--- src/rtl/pb_pkg.sv ---
// pb_pkg: shared types and default constants for the push-button scan
// controller and its timing helpers.
//   pb_state_e  : scan FSM state (idle, waiting for a tick / scanning buttons)
//   PB_CLK_DIV  : system clocks per 1 ms sample tick at 50 MHz
//   PB_HIST     : debounce history length in samples
//   PB_HOLD_MS  : debounced-high ticks before a long-press pulse
package pb_pkg;

  typedef enum logic {
    PB_IDLE = 1'b0,
    PB_SCAN = 1'b1
  } pb_state_e;

  localparam int PB_CLK_DIV = 50000;
  localparam int PB_HIST    = 8;
  localparam int PB_HOLD_MS = 500;

endpackage

--- src/rtl/pb_tick_gen.sv ---
// pb_tick_gen: free-running prescaler producing a one-cycle sample tick.
// The counter runs 0..CLK_DIV-1 and wraps; tick is high for the cycle in
// which the count sits at CLK_DIV-1.
//   clk   : system clock, rising edge
//   rst_n : asynchronous active-low reset, clears the count
//   tick  : one-cycle pulse every CLK_DIV clocks
module pb_tick_gen
  import pb_pkg::*;
#(
  parameter int CLK_DIV = PB_CLK_DIV
) (
  input  logic clk,
  input  logic rst_n,
  output logic tick
);

  localparam int            CW      = (CLK_DIV > 1) ? $clog2(CLK_DIV) : 1;
  localparam logic [CW-1:0] CNT_MAX = CW'(CLK_DIV - 1);

  logic [CW-1:0] cnt;

  always_ff @(posedge clk or negedge rst_n) begin
    if (!rst_n)              cnt <= '0;
    else if (cnt == CNT_MAX) cnt <= '0;
    else                     cnt <= cnt + 1'b1;
  end

  assign tick = (cnt == CNT_MAX);

endmodule

--- src/rtl/pb_scan_ctrl.sv ---
// pb_scan_ctrl: multi-button debounce controller. One shared history
// update is time-multiplexed across N_BTN buttons: each sample tick starts
// a scan that services button 0, 1, ... N_BTN-1 on consecutive clocks.
//   clk         : system clock, rising edge
//   rst_n       : asynchronous active-low reset
//   btn_in      : raw button inputs, asynchronous to clk
//   btn_level   : debounced level per button
//   btn_press   : one-cycle pulse on debounced 0->1
//   btn_release : one-cycle pulse on debounced 1->0
//   btn_hold    : one-cycle pulse after HOLD_MS debounced-high ticks
//   tick        : one-cycle sample tick, exported for downstream timing
module pb_scan_ctrl
  import pb_pkg::*;
#(
  parameter int N_BTN   = 4,
  parameter int CLK_DIV = PB_CLK_DIV,
  parameter int HIST    = PB_HIST,
  parameter int HOLD_MS = PB_HOLD_MS
) (
  input  logic             clk,
  input  logic             rst_n,
  input  logic [N_BTN-1:0] btn_in,
  output logic [N_BTN-1:0] btn_level,
  output logic [N_BTN-1:0] btn_press,
  output logic [N_BTN-1:0] btn_release,
  output logic [N_BTN-1:0] btn_hold,
  output logic             tick
);

  localparam int            IW       = (N_BTN > 1) ? $clog2(N_BTN) : 1;
  localparam int            HW       = $clog2(HOLD_MS + 1);
  localparam logic [IW-1:0] IDX_LAST = IW'(N_BTN - 1);
  localparam logic [HW-1:0] HOLD_MAX = HW'(HOLD_MS);

  // 2-flop synchroniser per button
  logic [N_BTN-1:0] sync_meta, sync_q;

  always_ff @(posedge clk or negedge rst_n) begin
    if (!rst_n) begin
      sync_meta <= '0;
      sync_q    <= '0;
    end else begin
      sync_meta <= btn_in;
      sync_q    <= sync_meta;
    end
  end

  pb_tick_gen #(.CLK_DIV(CLK_DIV)) u_tick (
    .clk   (clk),
    .rst_n (rst_n),
    .tick  (tick)
  );

  // ---------------- scan FSM ----------------
  pb_state_e     state, state_nx;
  logic [IW-1:0] idx, idx_nx;
  logic          svc;

  always_ff @(posedge clk or negedge rst_n) begin
    if (!rst_n) begin
      state <= PB_IDLE;
      idx   <= '0;
    end else begin
      state <= state_nx;
      idx   <= idx_nx;
    end
  end

  always_comb begin
    state_nx = state;
    idx_nx   = idx;
    case (state)
      PB_IDLE: if (tick) begin
        state_nx = PB_SCAN;
        idx_nx   = '0;
      end
      PB_SCAN: if (idx == IDX_LAST) begin
        state_nx = PB_IDLE;
        idx_nx   = '0;
      end else begin
        idx_nx = idx + 1'b1;
      end
      default: begin
        state_nx = PB_IDLE;
        idx_nx   = '0;
      end
    endcase
  end

  always_comb begin
    svc = 1'b0;
    if (state == PB_SCAN) svc = 1'b1;
  end

  // CLK_DIV > N_BTN+2 keeps every tick inside IDLE; a tick here would be lost.
  a_no_tick_in_scan: assert property (@(posedge clk) disable iff (!rst_n)
    !(state == PB_SCAN && tick));

  // ---------------- shared service datapath ----------------
  logic [N_BTN-1:0][HIST-1:0] hist;
  logic [N_BTN-1:0][HW-1:0]   hold_cnt;
  logic [HIST-1:0]            new_h;
  logic                       cur_lvl, new_lvl;
  logic [HW-1:0]              cur_cnt;

  // Level only moves on a unanimous history; mixed patterns hold it.
  always_comb begin
    new_h   = {hist[idx][HIST-2:0], sync_q[idx]};
    cur_lvl = btn_level[idx];
    cur_cnt = hold_cnt[idx];
    new_lvl = cur_lvl;
    if (&new_h)       new_lvl = 1'b1;
    else if (~|new_h) new_lvl = 1'b0;
  end

  always_ff @(posedge clk or negedge rst_n) begin
    if (!rst_n) begin
      hist        <= '0;
      hold_cnt    <= '0;
      btn_level   <= '0;
      btn_press   <= '0;
      btn_release <= '0;
      btn_hold    <= '0;
    end else begin
      // Pulses default low so only the serviced bit can be high.
      btn_press   <= '0;
      btn_release <= '0;
      btn_hold    <= '0;
      if (svc) begin
        hist[idx]        <= new_h;
        btn_level[idx]   <= new_lvl;
        btn_press[idx]   <= new_lvl & ~cur_lvl;
        btn_release[idx] <= ~new_lvl & cur_lvl;
        // Counter saturates at HOLD_MAX, so the hold pulse fires once
        // per high period and re-arms only through a clear on release.
        if (!new_lvl) begin
          hold_cnt[idx] <= '0;
        end else if (cur_cnt != HOLD_MAX) begin
          hold_cnt[idx] <= cur_cnt + 1'b1;
          btn_hold[idx] <= (cur_cnt == HOLD_MAX - 1'b1);
        end
      end
    end
  end

endmodule

--- config.mk ---
export PLATFORM = asap7
export DESIGN_NAME = pb_scan_ctrl
export DESIGN_NICKNAME = d
export VERILOG_FILES = /design/src/rtl/pb_pkg.sv /design/src/rtl/pb_tick_gen.sv /design/src/rtl/pb_scan_ctrl.sv
export SDC_FILE = /design/constraint.sdc
export NUM_CORES = 1
export LEC_CHECK = 0
export BUFFER_PORTS_ARGS = -buffer_cell BUFx2_ASAP7_75t_R
export CAP_MARGIN = 20
export CORE_MARGIN = 2
export CORE_UTILIZATION = 56
export CORNER = TC
export DETAILED_ROUTE_END_ITERATION = 7
export PLACE_DENSITY = 0.76
export RECOVER_POWER = 25
export SKIP_CTS_REPAIR_TIMING = 1
export SYNTH_ARGS = -nofsm -noshare
export SYNTH_HDL_FRONTEND = slang
export SYNTH_HIERARCHICAL = 1
export SYNTH_MINIMUM_KEEP_SIZE = 0
export SYNTH_SLANG_ARGS = --single-unit
--- constraint.sdc ---
# times in ps, capacitances in fF
create_clock -name clk -period 350 [get_ports clk]
set_input_delay 70 -clock clk [delete_from_list [all_inputs] [get_ports clk]]
set_output_delay 70 -clock clk [all_outputs]
set_load 0.5 [all_outputs]
==> out/qor.log, run 1 <==
INFO  route          postRouteAntennaNets=0
INFO  floorplanning  die_h=16.0µm
INFO  place          gp_congestion=0.555
INFO  global_routing first_global_vias=4944
INFO  finish         area_delta_synth_final=23.3%
INFO  power          cellPowerDensity=4240mW/mm²
INFO  route          via_count=5376
INFO  synth          synth_top_area_share=50.3%
INFO  floorplanning  dieWidth=16.0µm
INFO  synth          synth_warnings=33
INFO  cts            cts.path.max_buffers=2
INFO  setup_path     ff2ff_setup_slack=-31ps
INFO  finish         final_design_utilization=71.8%
INFO  min_path       timing.hold.worst.class=in2reg
INFO  setup_path     buffering_stage_count_on_the_worst_path_with_inverters_included=2
INFO  power          total_power=422µW
INFO  setup_path     timing.critical_path.fanout_max=8
INFO  synth          synth.top_cells.by_area=DFFASRHQNx1_ASAP7_75t_R (50%), AO211x2_ASAP7_75t_R (6.1%), OAI22x1_ASAP7_75t_R (5.1%)
INFO  route          first_iter_violations=131
INFO  synth          syn-instance-count=492
INFO  setup_path     critical_path_arrival=431ps
INFO  route          detailedRoute.firstPassIterationCount=4
INFO  route          finalWirelength=1550µm
INFO  sta            grt_setup_unrepaired=yes
INFO  sta            finalSetupViolCount=48
INFO  sta            finalWorstPathRequiredPeriod=381ps
INFO  floorplanning  die_area=256µm²
INFO  cts            cts_made_buffers=9
INFO  place          dp_hpwl=1080µm
INFO  setup_path     worst_path_largest_cell_delay=65ps
INFO  synth          ys_seq_elements=107
INFO  sta            fmaxAchievable=2.62GHz
INFO  finish         insertedDiodeCount=0
INFO  cts            cts.reportedPaths.clkPinSlew=35ps
INFO  finish         drive_above_1_share=36.5%
INFO  setup_path     critical_path.endpoint_type=register
INFO  global_routing grt_use_total=7.16%
INFO  sta            hold-worst-slack=10.6ps
INFO  synth          synth_area=80.7µm²
INFO  place          buffer_ports.inserted=22
INFO  setup_path     worstPathRequired=400ps
INFO  sta            slew_headroom=36.4%
INFO  sta            finalCritPeriodShare=109%
INFO  setup_path     critPathTopFamily=simple AND/OR/NAND/NOR gates
INFO  cts            cts_h_tree_depth=3
INFO  power          power.static_leakage=0.0887µW
INFO  cts            tritoncts=built
INFO  global_routing grt_start_max_net_pins=44
INFO  synth          yosys.area.top_type=DFFASRHQNx1_ASAP7_75t_R
INFO  synth          yosysSeqAreaShare=50.3%
INFO  finish         post-route-cell-area=99.5µm²
INFO  sta            worst_slew_pin_slew=204ps
INFO  sta            finalHoldViolCount=0
INFO  setup_path     critical_path.slowest_cell=DFFASRHQNx1_ASAP7_75t_R
INFO  power          vdd_ir_drop_max=2.69mV
INFO  finish         final_cell_mix=DFFASRHQNx1_ASAP7_75t_R (107), TIEHIx1_ASAP7_75t_R (107), BUFx3_ASAP7_75t_R (65), INVx1_ASAP7_75t_R (48), AND3x1_ASAP7_75t_R (35)
INFO  place          dpl_cell_area=93.3µm²
INFO  route          wire_per_inst=1.97µm
INFO  floorplanning  core_area=139µm²
INFO  run            cap_viol_max_count=0
INFO  sta            maxSlewViolCount=0
INFO  synth          postSynth.asyncResetShare=100%
INFO  floorplanning  initial_utilization=58.3%
INFO  synth          ys_dominant_reg_cell=DFFASRHQNx1_ASAP7_75t_R
INFO  synth          synth.lib_cells_used.distinct=35
INFO  synth          synthesis.area_per_instance=0.164µm²
INFO  cts            clk-insertion-delay-late=70ps
INFO  setup_path     crit_type=reg2reg
INFO  global_routing grt_pass1_wl=2440µm
INFO  route          post_drt_via_cell_ratio=6.85
INFO  floorplanning  core.rowCount=43
INFO  sta            finalClockSkew=6.43ps
INFO  status         failed_checks=setup timing
INFO  global_routing leftover_overflow_at_the_end_of_global_routing=0
INFO  setup_path     timing.critical_path.cells=BUFx6f -> BUFx12f -> AND2x2 -> AO211x2 -> AO22x2 -> OR5x1 -> OA21x2 -> OR4x2 -> NOR2x2
INFO  setup_path     timing.critical_path.from_type=register
INFO  cts            clock-sinks=107
INFO  cts            clockRootBuffer=BUFx4_ASAP7_75t_R
INFO  sta            final.setup.worst_slack=-31.3ps
INFO  floorplanning  pin_count=23
INFO  status         outcome=finished, violations left
INFO  route          route.detailed.drc=0
INFO  finish         nets=700
## routing by layer
layer  vias up  track usage (%)  wire [µm]
M1        1993                -          -
M2        3017             16.7        562
M3         343             14.8        801
M4          23             1.76        157
M5           0             1.43         24
M6           0                0          0
M7           -                0          0
## power breakdown
part,switching [µW],total (µW),internal [µW],leakage (µW)
Sequential,0.537,204,203,0.0155
Clock,136,197,61.5,0.00211
Combinational,16.7,20.4,3.64,0.0711
## stage by stage
step | instances | setup TNS (ps) | worst slack [ps]
finish | 785 | -1168 | -31.3
global route | 785 | -1399 | -35.8
CTS | 757 | -1554 | -42.1
detailed placement | 741 | -1312 | -35.2
global placement | 741 | -1045 | -30.0
floorplan | 597 | -672 | -28.0
## final timing paths
kind / from / endpoint / cells past startpoint
min: btn_in[3] / sync_meta[3] / 2
min reg2reg: sync_meta[0] / sync_q[0] / 1
max reg2reg: idx[0] / btn_hold[3] / 9
max: idx[0] / btn_hold[3] / 9
min in group asynchronous: rst_n / hold_cnt[20] / 1
max in group asynchronous: rst_n / hist[20] / 2
## cell usage after synthesis, types with 12 or more instances
cell                     count
OR3x1_ASAP7_75t_R           16
OAI22x1_ASAP7_75t_R         28
OA21x2_ASAP7_75t_R          14
AND2x2_ASAP7_75t_R          36
AOI21x1_ASAP7_75t_R         33
BUFx2_ASAP7_75t_R           12
INVx1_ASAP7_75t_R           49
NAND2x1_ASAP7_75t_R         26
AO211x2_ASAP7_75t_R         21
DFFASRHQNx1_ASAP7_75t_R    107
OA211x2_ASAP7_75t_R         14
AND3x1_ASAP7_75t_R          35
## layout make-up
| cell class | instances | area (µm²) |
|---|---|---|
| Timing Repair Buffer | 113 | 11.1 |
| Inverter | 51 | 2.32 |
| Tap cell | 86 | 2.51 |
| Multi-Input combinational cell | 305 | 36.0 |
| Clock inverter | 7 | 1.39 |
| Sequential cell | 107 | 40.6 |
| Clock buffer | 9 | 0.919 |
| Tie cell | 107 | 4.68 |
| Fill cell | 651 | 39.0 |
## flip-flops by register name (all words and copies together), names as in the netlist
register and cells:
btn_release 4, btn_level 4, hist 28, btn_hold 4
hold_cnt 36, btn_press 4, sync_meta 4, state 1
idx 2, u_tick/cnt 16, sync_q 4
## cells by family after synthesis
family | share of synthesized area [%]
XOR/XNOR | 3.02
AND/OR/NAND/NOR | 17.5
other | 0.108
AO/OA/AOI/OAI | 23.2
buffers and inverters | 5.91
flip-flops | 50.3
Note: power is estimated with default switching activity, not from simulation.
==> inputs of run 2 (changes only) <==
--- a/config.mk
+++ b/config.mk
@@ -8,10 +8,10 @@
 export BUFFER_PORTS_ARGS = -buffer_cell BUFx2_ASAP7_75t_R
 export CAP_MARGIN = 20
 export CORE_MARGIN = 2
-export CORE_UTILIZATION = 56
+export CORE_UTILIZATION = 60
 export CORNER = TC
 export DETAILED_ROUTE_END_ITERATION = 7
-export PLACE_DENSITY = 0.76
+export PLACE_DENSITY = 0.78
 export RECOVER_POWER = 25
 export SKIP_CTS_REPAIR_TIMING = 1
 export SYNTH_ARGS = -nofsm -noshare
==> constraint.sdc (replaced) <==
# times in ps, capacitances in fF
create_clock -name clk -period 402 [get_ports clk]
set_input_delay 80.4 -clock clk [delete_from_list [all_inputs] [get_ports clk]]
set_output_delay 80.4 -clock clk [all_outputs]
set_load 0.5 [all_outputs]
==> run 2 against run 1 <==
The run still ends with setup timing unresolved; register-to-register slack better by 24 ps; design area is 5.2% lower; die area is 5.0% lower; clock power is 15% lower; routed wire length is 1.2% lower; non-clock buffer count is 44 lower; sequential cell count stayed put; worst hold slack worse by 5.6 ps; sequential share of layout area is 2.2 points higher; clock skew is 0.20 ps higher; highest routed layer unchanged.
==> out/qor.log, run 2 (synthesized netlist as in run 1, its figures left out) <==
INFO  finish         largest_registers=hold_cnt x36, hist x28, u_tick/cnt x16 [unchanged]
INFO  finish         largest-register=hold_cnt [unchanged]
INFO  route          postRouteAntennaNets=0 [unchanged]
INFO  setup_path     worst_r2r_startpoint=idx[0] [unchanged]
INFO  cts            tritoncts=built [unchanged]
INFO  cts            cts_h_tree_depth=3 [unchanged]
INFO  setup_path     timing.critical_path.from_type=register [unchanged]
INFO  finish         area_delta_synth_final=16.9% [was 23.3%]
INFO  status         failed_checks=setup timing [unchanged]
INFO  floorplanning  die_h=15.6µm [was 16.0 µm]
INFO  power          net_switching_power=131µW [was 153 µW]
INFO  cts            cts.path.max_buffers=2 [unchanged]
INFO  finish         drive_above_1_share=31.5% [was 36.5%]
INFO  route          finalWirelength=1530µm [was 1550 µm]
INFO  place          dpl_cell_area=89.9µm² [was 93.3 µm²]
INFO  floorplanning  dieWidth=15.6µm [was 16.0 µm]
INFO  global_routing grt_use_total=7.41% [was 7.16%]
INFO  finish         nets=656 [was 700]
INFO  setup_path     worstPathRequired=452ps [was 400 ps]
INFO  floorplanning  core.rowCount=42 [was 43]
INFO  finish         post-route-cell-area=94.3µm² [was 99.5 µm²]
INFO  status         outcome=finished, violations left [unchanged]
INFO  floorplanning  initial_utilization=61.9% [was 58.3%]
INFO  sta            final.setup.worst_slack=-7.52ps [was -31.3 ps]
INFO  sta            grt_setup_unrepaired=yes [unchanged]
INFO  setup_path     critical_path_arrival=459ps [was 431 ps]
INFO  route          wire_per_inst=2.06µm [was 1.97 µm]
INFO  sta            finalCritPeriodShare=102% [was 109%]
INFO  finish         final_design_utilization=72.3% [was 71.8%]
INFO  place          buffer_ports.inserted=22 [unchanged]
INFO  sta            worst_slew_pin_slew=233ps [was 204 ps]
INFO  finish         insertedDiodeCount=0 [unchanged]
INFO  power          share_comb_of_total_power=4.4% [was 4.8%]
INFO  power          vdd_ir_drop_max=1.94mV [was 2.69 mV]
INFO  cts            cts_made_buffers=9 [unchanged]
INFO  route          route.detailed.drc=0 [unchanged]
INFO  route          post_drt_via_cell_ratio=7.17 [was 6.85]
INFO  power          cellPowerDensity=3830mW/mm² [was 4240 mW/mm²]
INFO  global_routing grt_start_max_net_pins=54 [was 44]
INFO  route          m3_length=806µm [was 801 µm]
INFO  finish         largest_reg_flops=36 [unchanged]
INFO  sta            finalSetupViolCount=33 [was 48]
INFO  sta            finalHoldViolCount=0 [unchanged]
INFO  sta            finalClockSkew=6.63ps [was 6.43 ps]
INFO  setup_path     crit_type=reg2reg [unchanged]
INFO  route          wl_m4=150µm [was 157 µm]
INFO  global_routing first_global_vias=4705 [was 4944]
INFO  place          dp_hpwl=1050µm [was 1080 µm]
INFO  global_routing grt_pass1_wl=2380µm [was 2440 µm]
INFO  power          power.share.sequential=49.1% [was 48.4%]
INFO  sta            slew_headroom=27.1% [was 36.4%]
INFO  power          sw_frac_of_total=36.1% [was 36.3%]
INFO  power          clock_power_share=46.5% [was 46.8%]
INFO  floorplanning  die_area=243µm² [was 256 µm²]
INFO  place          place_ws=-0.718ps [was -35.2 ps]
INFO  setup_path     timing.critical_path.fanout_max=7 [was 8]
INFO  global_routing leftover_overflow_at_the_end_of_global_routing=0 [unchanged]
INFO  sta            maxSlewViolCount=0 [unchanged]
INFO  place          placedCellCount=705 [was 741]
INFO  min_path       min_from=btn_in[0] [was btn_in[3]]
INFO  power          power.static_leakage=0.0777µW [was 0.0887 µW]
INFO  route          via_count=5302 [was 5376]
INFO  floorplanning  core_area=130µm² [was 139 µm²]
INFO  run            cap_viol_max_count=0 [unchanged]
INFO  cts            cts.reportedPaths.clkPinSlew=34ps [was 35 ps]
INFO  cts            clock-sinks=107 [unchanged]
INFO  finish         final_cell_mix=DFFASRHQNx1_ASAP7_75t_R (107), TIEHIx1_ASAP7_75t_R (107), INVx1_ASAP7_75t_R (49), AND3x1_ASAP7_75t_R (35), AND2x2_ASAP7_75t_R (34) [was DFFASRHQNx1_ASAP7_75t_R (107), TIEHIx1_ASAP7_75t_R (107), BUFx3_ASAP7_75t_R (65), INVx1_ASAP7_75t_R (48), AND3x1_ASAP7_75t_R (35)]
INFO  route          detailedRoute.firstPassIterationCount=3 [was 4]
INFO  power          internal_power=231µW [was 268 µW]
INFO  finish         final-instance-count-excl-fill=739 [was 785]
INFO  route          first_iter_violations=130 [was 131]
INFO  min_path       timing.hold.worst.class=in2reg [unchanged]
INFO  place          gp_congestion=0.552 [was 0.555]
INFO  cts            clockRootBuffer=BUFx4_ASAP7_75t_R [unchanged]
INFO  setup_path     critical_path.endpoint_type=register [unchanged]
INFO  sta            timing.setup.tns=-145ps [was -1168 ps]
INFO  setup_path     startpoint=idx[0] [unchanged]
INFO  setup_path     ff2ff_setup_slack=-8ps [was -31 ps]
INFO  sta            finalWorstPathRequiredPeriod=410ps [was 381 ps]
INFO  floorplanning  pin_count=23 [unchanged]
INFO  sta            fmaxAchievable=2.44GHz [was 2.62 GHz]
INFO  cts            clk-insertion-delay-late=70ps [about the same]
INFO  route          wl_m2=547µm [was 562 µm]
## run 2: changes by cell type in the layout (fill, tap and decap cells not counted), sizes merged
| cell | delta |
|---|---|
| CKINVDC | -1 |
| INV | +1 |
| BUF | -44 |
## run 2: path summary, 6_finish.rpt
kind / endpoint / depth (start not counted)
worst min register to register: sync_q[0] / 1
worst max-delay path: hold_cnt[26] / 11
max in group asynchronous: hold_cnt[4] / 2
min in group asynchronous: hist[0] / 1
worst min-delay path: sync_meta[0] / 1
worst max register to register: hold_cnt[26] / 11
## run 2: area by class of cell
cell class                 instances  area, µm²
sequential                       107       40.6
fill                             632       36.1
multi-input combinational        305       35.6
timing repair buffer              69       6.75
tie                              107       4.68
tap                               84       2.45
inverter                          51       2.27
clock inverter                     7       1.15
clock buffer                       9      0.919
## run 2: metal layers
layer / vias to the layer above / GRT usage (%) / share of wire (%)
M7: - / 0 / 0
M6: 0 / 0 / 0
M5: 0 / 1.49 / 1.4
M4: 23 / 1.89 / 9.8
M3: 352 / 15.7 / 53
M2: 3021 / 16.9 / 36
M1: 1906 / - / -
## run 2: power groups by stage
| stage | logic (µW) | registers, µW | clock network (µW) |
|---|---|---|---|
| detailed placement | 15.8 | 184 | 0 |
| CTS | 15.8 | 178 | 169 |
| global placement | 15.7 | 184 | 0 |
| global route | 17.4 | 177 | 179 |
| finish | 16.0 | 177 | 168 |
| floorplan | 8.36 | 184 | 0 |
## run 2: critical path, cell delays in order, from the launching register on
cell and delay (ps):
DFFASRHQNx1_ASAP7_75t_R 84, BUFx6f_ASAP7_75t_R 31, BUFx6f_ASAP7_75t_R 19, BUFx12f_ASAP7_75t_R 19, AND2x4_ASAP7_75t_R 18, AO211x2_ASAP7_75t_R 26, AO22x2_ASAP7_75t_R 29, OR5x1_ASAP7_75t_R 49
OA21x2_ASAP7_75t_R 33, OR3x1_ASAP7_75t_R 36, BUFx6f_ASAP7_75t_R 24, OAI22x1_ASAP7_75t_R 17
## run 2: metrics by stage
| step | total power, µW | hold slack, ps |
|---|---|---|
| after global placement | 200 | 46.9 |
| after floorplan | 192 | 46.6 |
| after global routing | 373 | 1.04 |
| after CTS | 363 | 4.60 |
| after detailed placement | 200 | 46.9 |
| final | 362 | 5.00 |
==> inputs of run 3 (changes only) <==
--- a/config.mk
+++ b/config.mk
@@ -5,13 +5,14 @@
 export SDC_FILE = /design/constraint.sdc
 export NUM_CORES = 1
 export LEC_CHECK = 0
+export ABC_AREA = 1
 export BUFFER_PORTS_ARGS = -buffer_cell BUFx2_ASAP7_75t_R
 export CAP_MARGIN = 20
 export CORE_MARGIN = 2
 export CORE_UTILIZATION = 60
 export CORNER = TC
 export DETAILED_ROUTE_END_ITERATION = 7
-export PLACE_DENSITY = 0.78
+export PLACE_DENSITY = 0.77
 export RECOVER_POWER = 25
 export SKIP_CTS_REPAIR_TIMING = 1
 export SYNTH_ARGS = -nofsm -noshare
==> run 3 against run 2 <==
The flow now finishes without violations; global-route usage increased by 0.77 points; register-to-register slack improved by 9.6 ps; final cell count increased by 40%; routed wire length increased by 31%; sequential cell count unchanged; critical path type unchanged; critical endpoint is now hold_cnt[18]; highest routed layer unchanged.
==> out/qor.log, run 3 <==
INFO  setup_path     worstPathRequired=453ps [was 452 ps]
INFO  setup_path     timing.critical_path.from_type=register [unchanged]
INFO  setup_path     critical_path.endpoint_type=register [unchanged]
INFO  floorplanning  initial_utilization=61.8% [was 61.9%]
INFO  setup_path     ff2ff_path_depth=14 [was 11]
INFO  global_routing use_m2=18.9% [was 16.9%]
INFO  sta            finalSetupViolCount=0 [was 33]
INFO  cts            cts.reportedPaths.clkPinSlew=34ps [about the same]
INFO  status         outcome=finished clean [was finished, violations left]
INFO  finish         area_delta_synth_final=11.3% [was 16.9%]
INFO  sta            slew_headroom=38.7% [was 27.1%]
INFO  synth          synthMostInstantiatedCell=NOR2x1_ASAP7_75t_R [was DFFASRHQNx1_ASAP7_75t_R]
INFO  place          dp_hpwl=1480µm [was 1050 µm]
INFO  synth          synth_warnings=33 [unchanged]
INFO  cts            clockRootBuffer=BUFx4_ASAP7_75t_R [unchanged]
INFO  synth          yosys.area_share.xor_xnor=2.16% [was 3.02%]
INFO  synth          synth-adder-area-share=0% [unchanged]
INFO  route          wl_m2=725µm [was 547 µm]
INFO  synth          yosys.area.top_type=DFFASRHQNx1_ASAP7_75t_R [unchanged]
INFO  min_path       min_from=btn_in[0] [unchanged]
INFO  floorplanning  core_area=171µm² [was 130 µm²]
INFO  route          postRouteAntennaNets=0 [unchanged]
INFO  synth          synth_area=106µm² [was 80.7 µm²]
INFO  synth          synthesis.area_per_instance=0.136µm² [was 0.164 µm²]
INFO  finish         most_common_cell_after_layout_fill_and_taps_aside=NOR2x1_ASAP7_75t_R
INFO  global_routing grt_use_total=8.18% [was 7.41%]
INFO  cts            cts_h_tree_depth=3 [unchanged]
INFO  finish         drive_above_1_share=18.0% [was 31.5%]
INFO  route          wl_m4=197µm [was 150 µm]
INFO  sta            finalCritPeriodShare=99.5% [was 102%]
INFO  setup_path     crit_type=reg2reg [unchanged]
INFO  synth          synth_compound_area_share=23.3% [was 23.2%]
INFO  setup_path     critical_path_arrival=451ps [was 459 ps]
INFO  finish         largest-register=hold_cnt [unchanged]
INFO  global_routing grt_pass1_wl=3230µm [was 2380 µm]
INFO  synth          synth_simple_gate_area_share=26.4% [was 17.5%]
INFO  finish         fill_cells=848 [was 632]
INFO  power          cellPowerDensity=3240mW/mm² [was 3830 mW/mm²]
INFO  finish         insertedDiodeCount=0 [unchanged]
INFO  finish         final-instance-count-excl-fill=1035 [was 739]
INFO  finish         final_cell_mix=NOR2x1_ASAP7_75t_R (144), INVx1_ASAP7_75t_R (107), DFFASRHQNx1_ASAP7_75t_R (107), TIEHIx1_ASAP7_75t_R (107), OAI21x1_ASAP7_75t_R (102) [was DFFASRHQNx1_ASAP7_75t_R (107), TIEHIx1_ASAP7_75t_R (107), INVx1_ASAP7_75t_R (49), AND3x1_ASAP7_75t_R (35), AND2x2_ASAP7_75t_R (34)]
INFO  global_routing grt_m3_use=17.3% [was 15.7%]
INFO  global_routing groute.layer.m4.usage=1.88% [was 1.89%]
INFO  power          power.static_leakage=0.0990µW [was 0.0777 µW]
INFO  place          buffer_ports.inserted=22 [unchanged]
INFO  sta            maxSlewViolCount=0 [unchanged]
INFO  cts            clk-insertion-delay-late=71ps [was 70 ps]
INFO  sta            fmaxAchievable=2.50GHz [was 2.44 GHz]
INFO  run            cap_viol_max_count=0 [unchanged]
INFO  route          post_drt_via_cell_ratio=6.80 [was 7.17]
INFO  sta            timing.setup.tns=0ps [was -145 ps]
INFO  global_routing global_route.peak_usage_layer=M2 [unchanged]
INFO  synth          syn-instance-count=779 [was 492]
INFO  floorplanning  die_h=17.3µm [was 15.6 µm]
INFO  synth          synth_comb_area_leader=simple AND/OR/NAND/NOR gates [was compound AO/OA/AOI/OAI gates]
INFO  floorplanning  core.rowCount=48 [was 42]
INFO  floorplanning  pin_count=23 [unchanged]
INFO  route          finalWirelength=2010µm [was 1530 µm]
INFO  floorplanning  dieWidth=17.3µm [was 15.6 µm]
INFO  global_routing grt_start_max_net_pins=67 [was 54]
INFO  place          placedCellCount=1011 [was 705]
INFO  place          gp_congestion=0.578 [was 0.552]
INFO  setup_path     critical_path.endpoint=hold_cnt[18] [was hold_cnt[26]]
INFO  route          wire_per_inst=1.94µm [was 2.06 µm]
INFO  finish         largest_reg_flops=36 [unchanged]
INFO  finish         nets=940 [was 656]
INFO  route          m3_length=1050µm [was 806 µm]
INFO  synth          ys_dominant_reg_cell=DFFASRHQNx1_ASAP7_75t_R [unchanged]
INFO  cts            clock-sinks=107 [unchanged]
INFO  sta            finalHoldViolCount=0 [unchanged]
INFO  floorplanning  die_area=299µm² [was 243 µm²]
INFO  cts            tritoncts=built [unchanged]
INFO  setup_path     regToRegEndpoint=hold_cnt[18] [was hold_cnt[26]]
INFO  cts            cts.path.max_buffers=2 [unchanged]
INFO  synth          yosysSeqAreaShare=38.3% [was 50.3%]
INFO  route          first_iter_violations=141 [was 130]
INFO  synth          ys_seq_elements=107 [unchanged]
INFO  global_routing leftover_overflow_at_the_end_of_global_routing=0 [unchanged]
INFO  setup_path     startpoint=idx[0] [unchanged]
INFO  route          via_count=7035 [was 5302]
INFO  synth          postSynth.asyncResetShare=100% [unchanged]
INFO  synth          synth_top_area_share=38.3% [was 50.3%]
INFO  sta            finalWorstPathRequiredPeriod=400ps [was 410 ps]
INFO  synth          yosys-top-cells-count=NOR2x1_ASAP7_75t_R (144), DFFASRHQNx1_ASAP7_75t_R (107), INVx1_ASAP7_75t_R (107), OAI21x1_ASAP7_75t_R (102), NAND2x1_ASAP7_75t_R (81) [was DFFASRHQNx1_ASAP7_75t_R (107), INVx1_ASAP7_75t_R (49), AND2x2_ASAP7_75t_R (36), AND3x1_ASAP7_75t_R (35), AOI21x1_ASAP7_75t_R (33)]
INFO  synth          synth.lib_cells_used.distinct=33 [was 35]
INFO  setup_path     timing.critical_path.fanout_max=26 [was 7]
INFO  sta            finalClockSkew=6.83ps [was 6.63 ps]
INFO  setup_path     ff2ff_setup_slack=2ps [was -8 ps]
INFO  route          route.detailed.drc=0 [unchanged]
INFO  finish         largest_registers=hold_cnt x36, hist x28, u_tick/cnt x16 [unchanged]
INFO  setup_path     worst_r2r_startpoint=idx[0] [unchanged]
INFO  global_routing first_global_vias=6395 [was 4705]
INFO  route          detailedRoute.firstPassIterationCount=3 [unchanged]
INFO  cts            cts_made_buffers=9 [unchanged]
INFO  synth          synth.top_cells.by_area=DFFASRHQNx1_ASAP7_75t_R (38%), NOR2x1_ASAP7_75t_R (12%), OAI21x1_ASAP7_75t_R (11%) [was DFFASRHQNx1_ASAP7_75t_R (50%), AO211x2_ASAP7_75t_R (6.1%), OAI22x1_ASAP7_75t_R (5.1%)]
INFO  sta            worst_slew_pin_slew=196ps [was 233 ps]
INFO  min_path       timing.hold.worst.class=in2reg [unchanged]
INFO  power          vdd_ir_drop_max=2.15mV [was 1.94 mV]
-- run 3: cell count changes after synthesis, sizes merged, moves of 23 or more --
cell | before | now
NOR2 | 14 | 164
OAI22 | 28 | 4
NAND2 | 26 | 95
INV | 51 | 113
OAI21 | 10 | 102
AOI21 | 33 | 56
AND3 | 36 | 2
AO21 | 11 | 35
-- run 3: final cells by class --
cell class | count | area (µm²) | share of cell area, %
sequential | 107 | 40.6 | 34.4
timing repair buffer | 74 | 7.58 | 6.42
multi-input combinational | 521 | 55.0 | 46.6
clock inverter | 6 | 1.15 | 0.976
tap | 96 | 2.80 | 2.37
tie | 107 | 4.68 | 3.97
clock buffer | 10 | 1.12 | 0.951
timing repair inverter | 1 | 0.0729 | 0.0618
inverter | 113 | 5.07 | 4.30
-- run 3: cells by family (layout without fill, tap and decap cells) --
family	Yosys count	in the layout
AND/OR/NAND/NOR	289	289
XOR/XNOR	14	14
other	2	107
flip-flops	107	107
buffers and inverters	149	204
AO/OA/AOI/OAI	218	218
-- run 3: report_power, final --
group | internal [µW] | switching (µW)
clock | 63.9 | 123
combinational | 2.75 | 15.4
sequential | 177 | 0.518
-- run 3: per-stage QoR --
step / hold WS, ps / cell area, µm² / total power, µW / utilization, % / worst slack (ps)
final: 22.1 / 118 / 382 / 68.8 / 2.04
after CTS: 3.06 / 117 / 384 / 68.3 / -8.78
after global routing: 16.0 / 118 / 396 / 68.8 / -0.915
after global placement: 46.8 / 115 / 201 / 67.0 / -1.77
after floorplan: 46.6 / 111 / 193 / - / 19.8
after detailed placement: 47.6 / 115 / 201 / 67.0 / -6.42
-- run 3: worst min path at each step --
stage / slack, ps / cells after the start / endpoint
2_1_floorplan: 47 / 1 / sync_q[0]
3_5_place_dp: 48 / 1 / sync_q[3]
5_1_grt: 16 / 2 / sync_meta[3]
4_1_cts: 3 / 1 / sync_meta[1]
6_report: 22 / 2 / sync_meta[0]
3_3_place_gp: 47 / 1 / sync_q[2]
-- run 3: worst max-delay path, stage by stage, from the launching register on --
cell and delay [ps]:
DFFASRHQNx1_ASAP7_75t_R 66, BUFx6f_ASAP7_75t_R 27, BUFx24_ASAP7_75t_R 30, NOR2x1_ASAP7_75t_R 25
OAI21x1_ASAP7_75t_R 13, NAND2x1_ASAP7_75t_R 24, NAND2x1_ASAP7_75t_R 14, NOR2x1_ASAP7_75t_R 17
NAND2x2_ASAP7_75t_R 15, INVx2_ASAP7_75t_R 12, NOR2x2_ASAP7_75t_R 18, BUFx6f_ASAP7_75t_R 28
NOR2x1_ASAP7_75t_R 39, AOI21x1_ASAP7_75t_R 20, OAI21x1_ASAP7_75t_R 15
-- run 3: layer usage --
metal | part of all wire, % | vias up
M1 | - | 2638
M7 | 0 | -
M4 | 9.8 | 37
M6 | 0 | 0
M2 | 36 | 3931
M3 | 52 | 429
M5 | 1.6 | 0
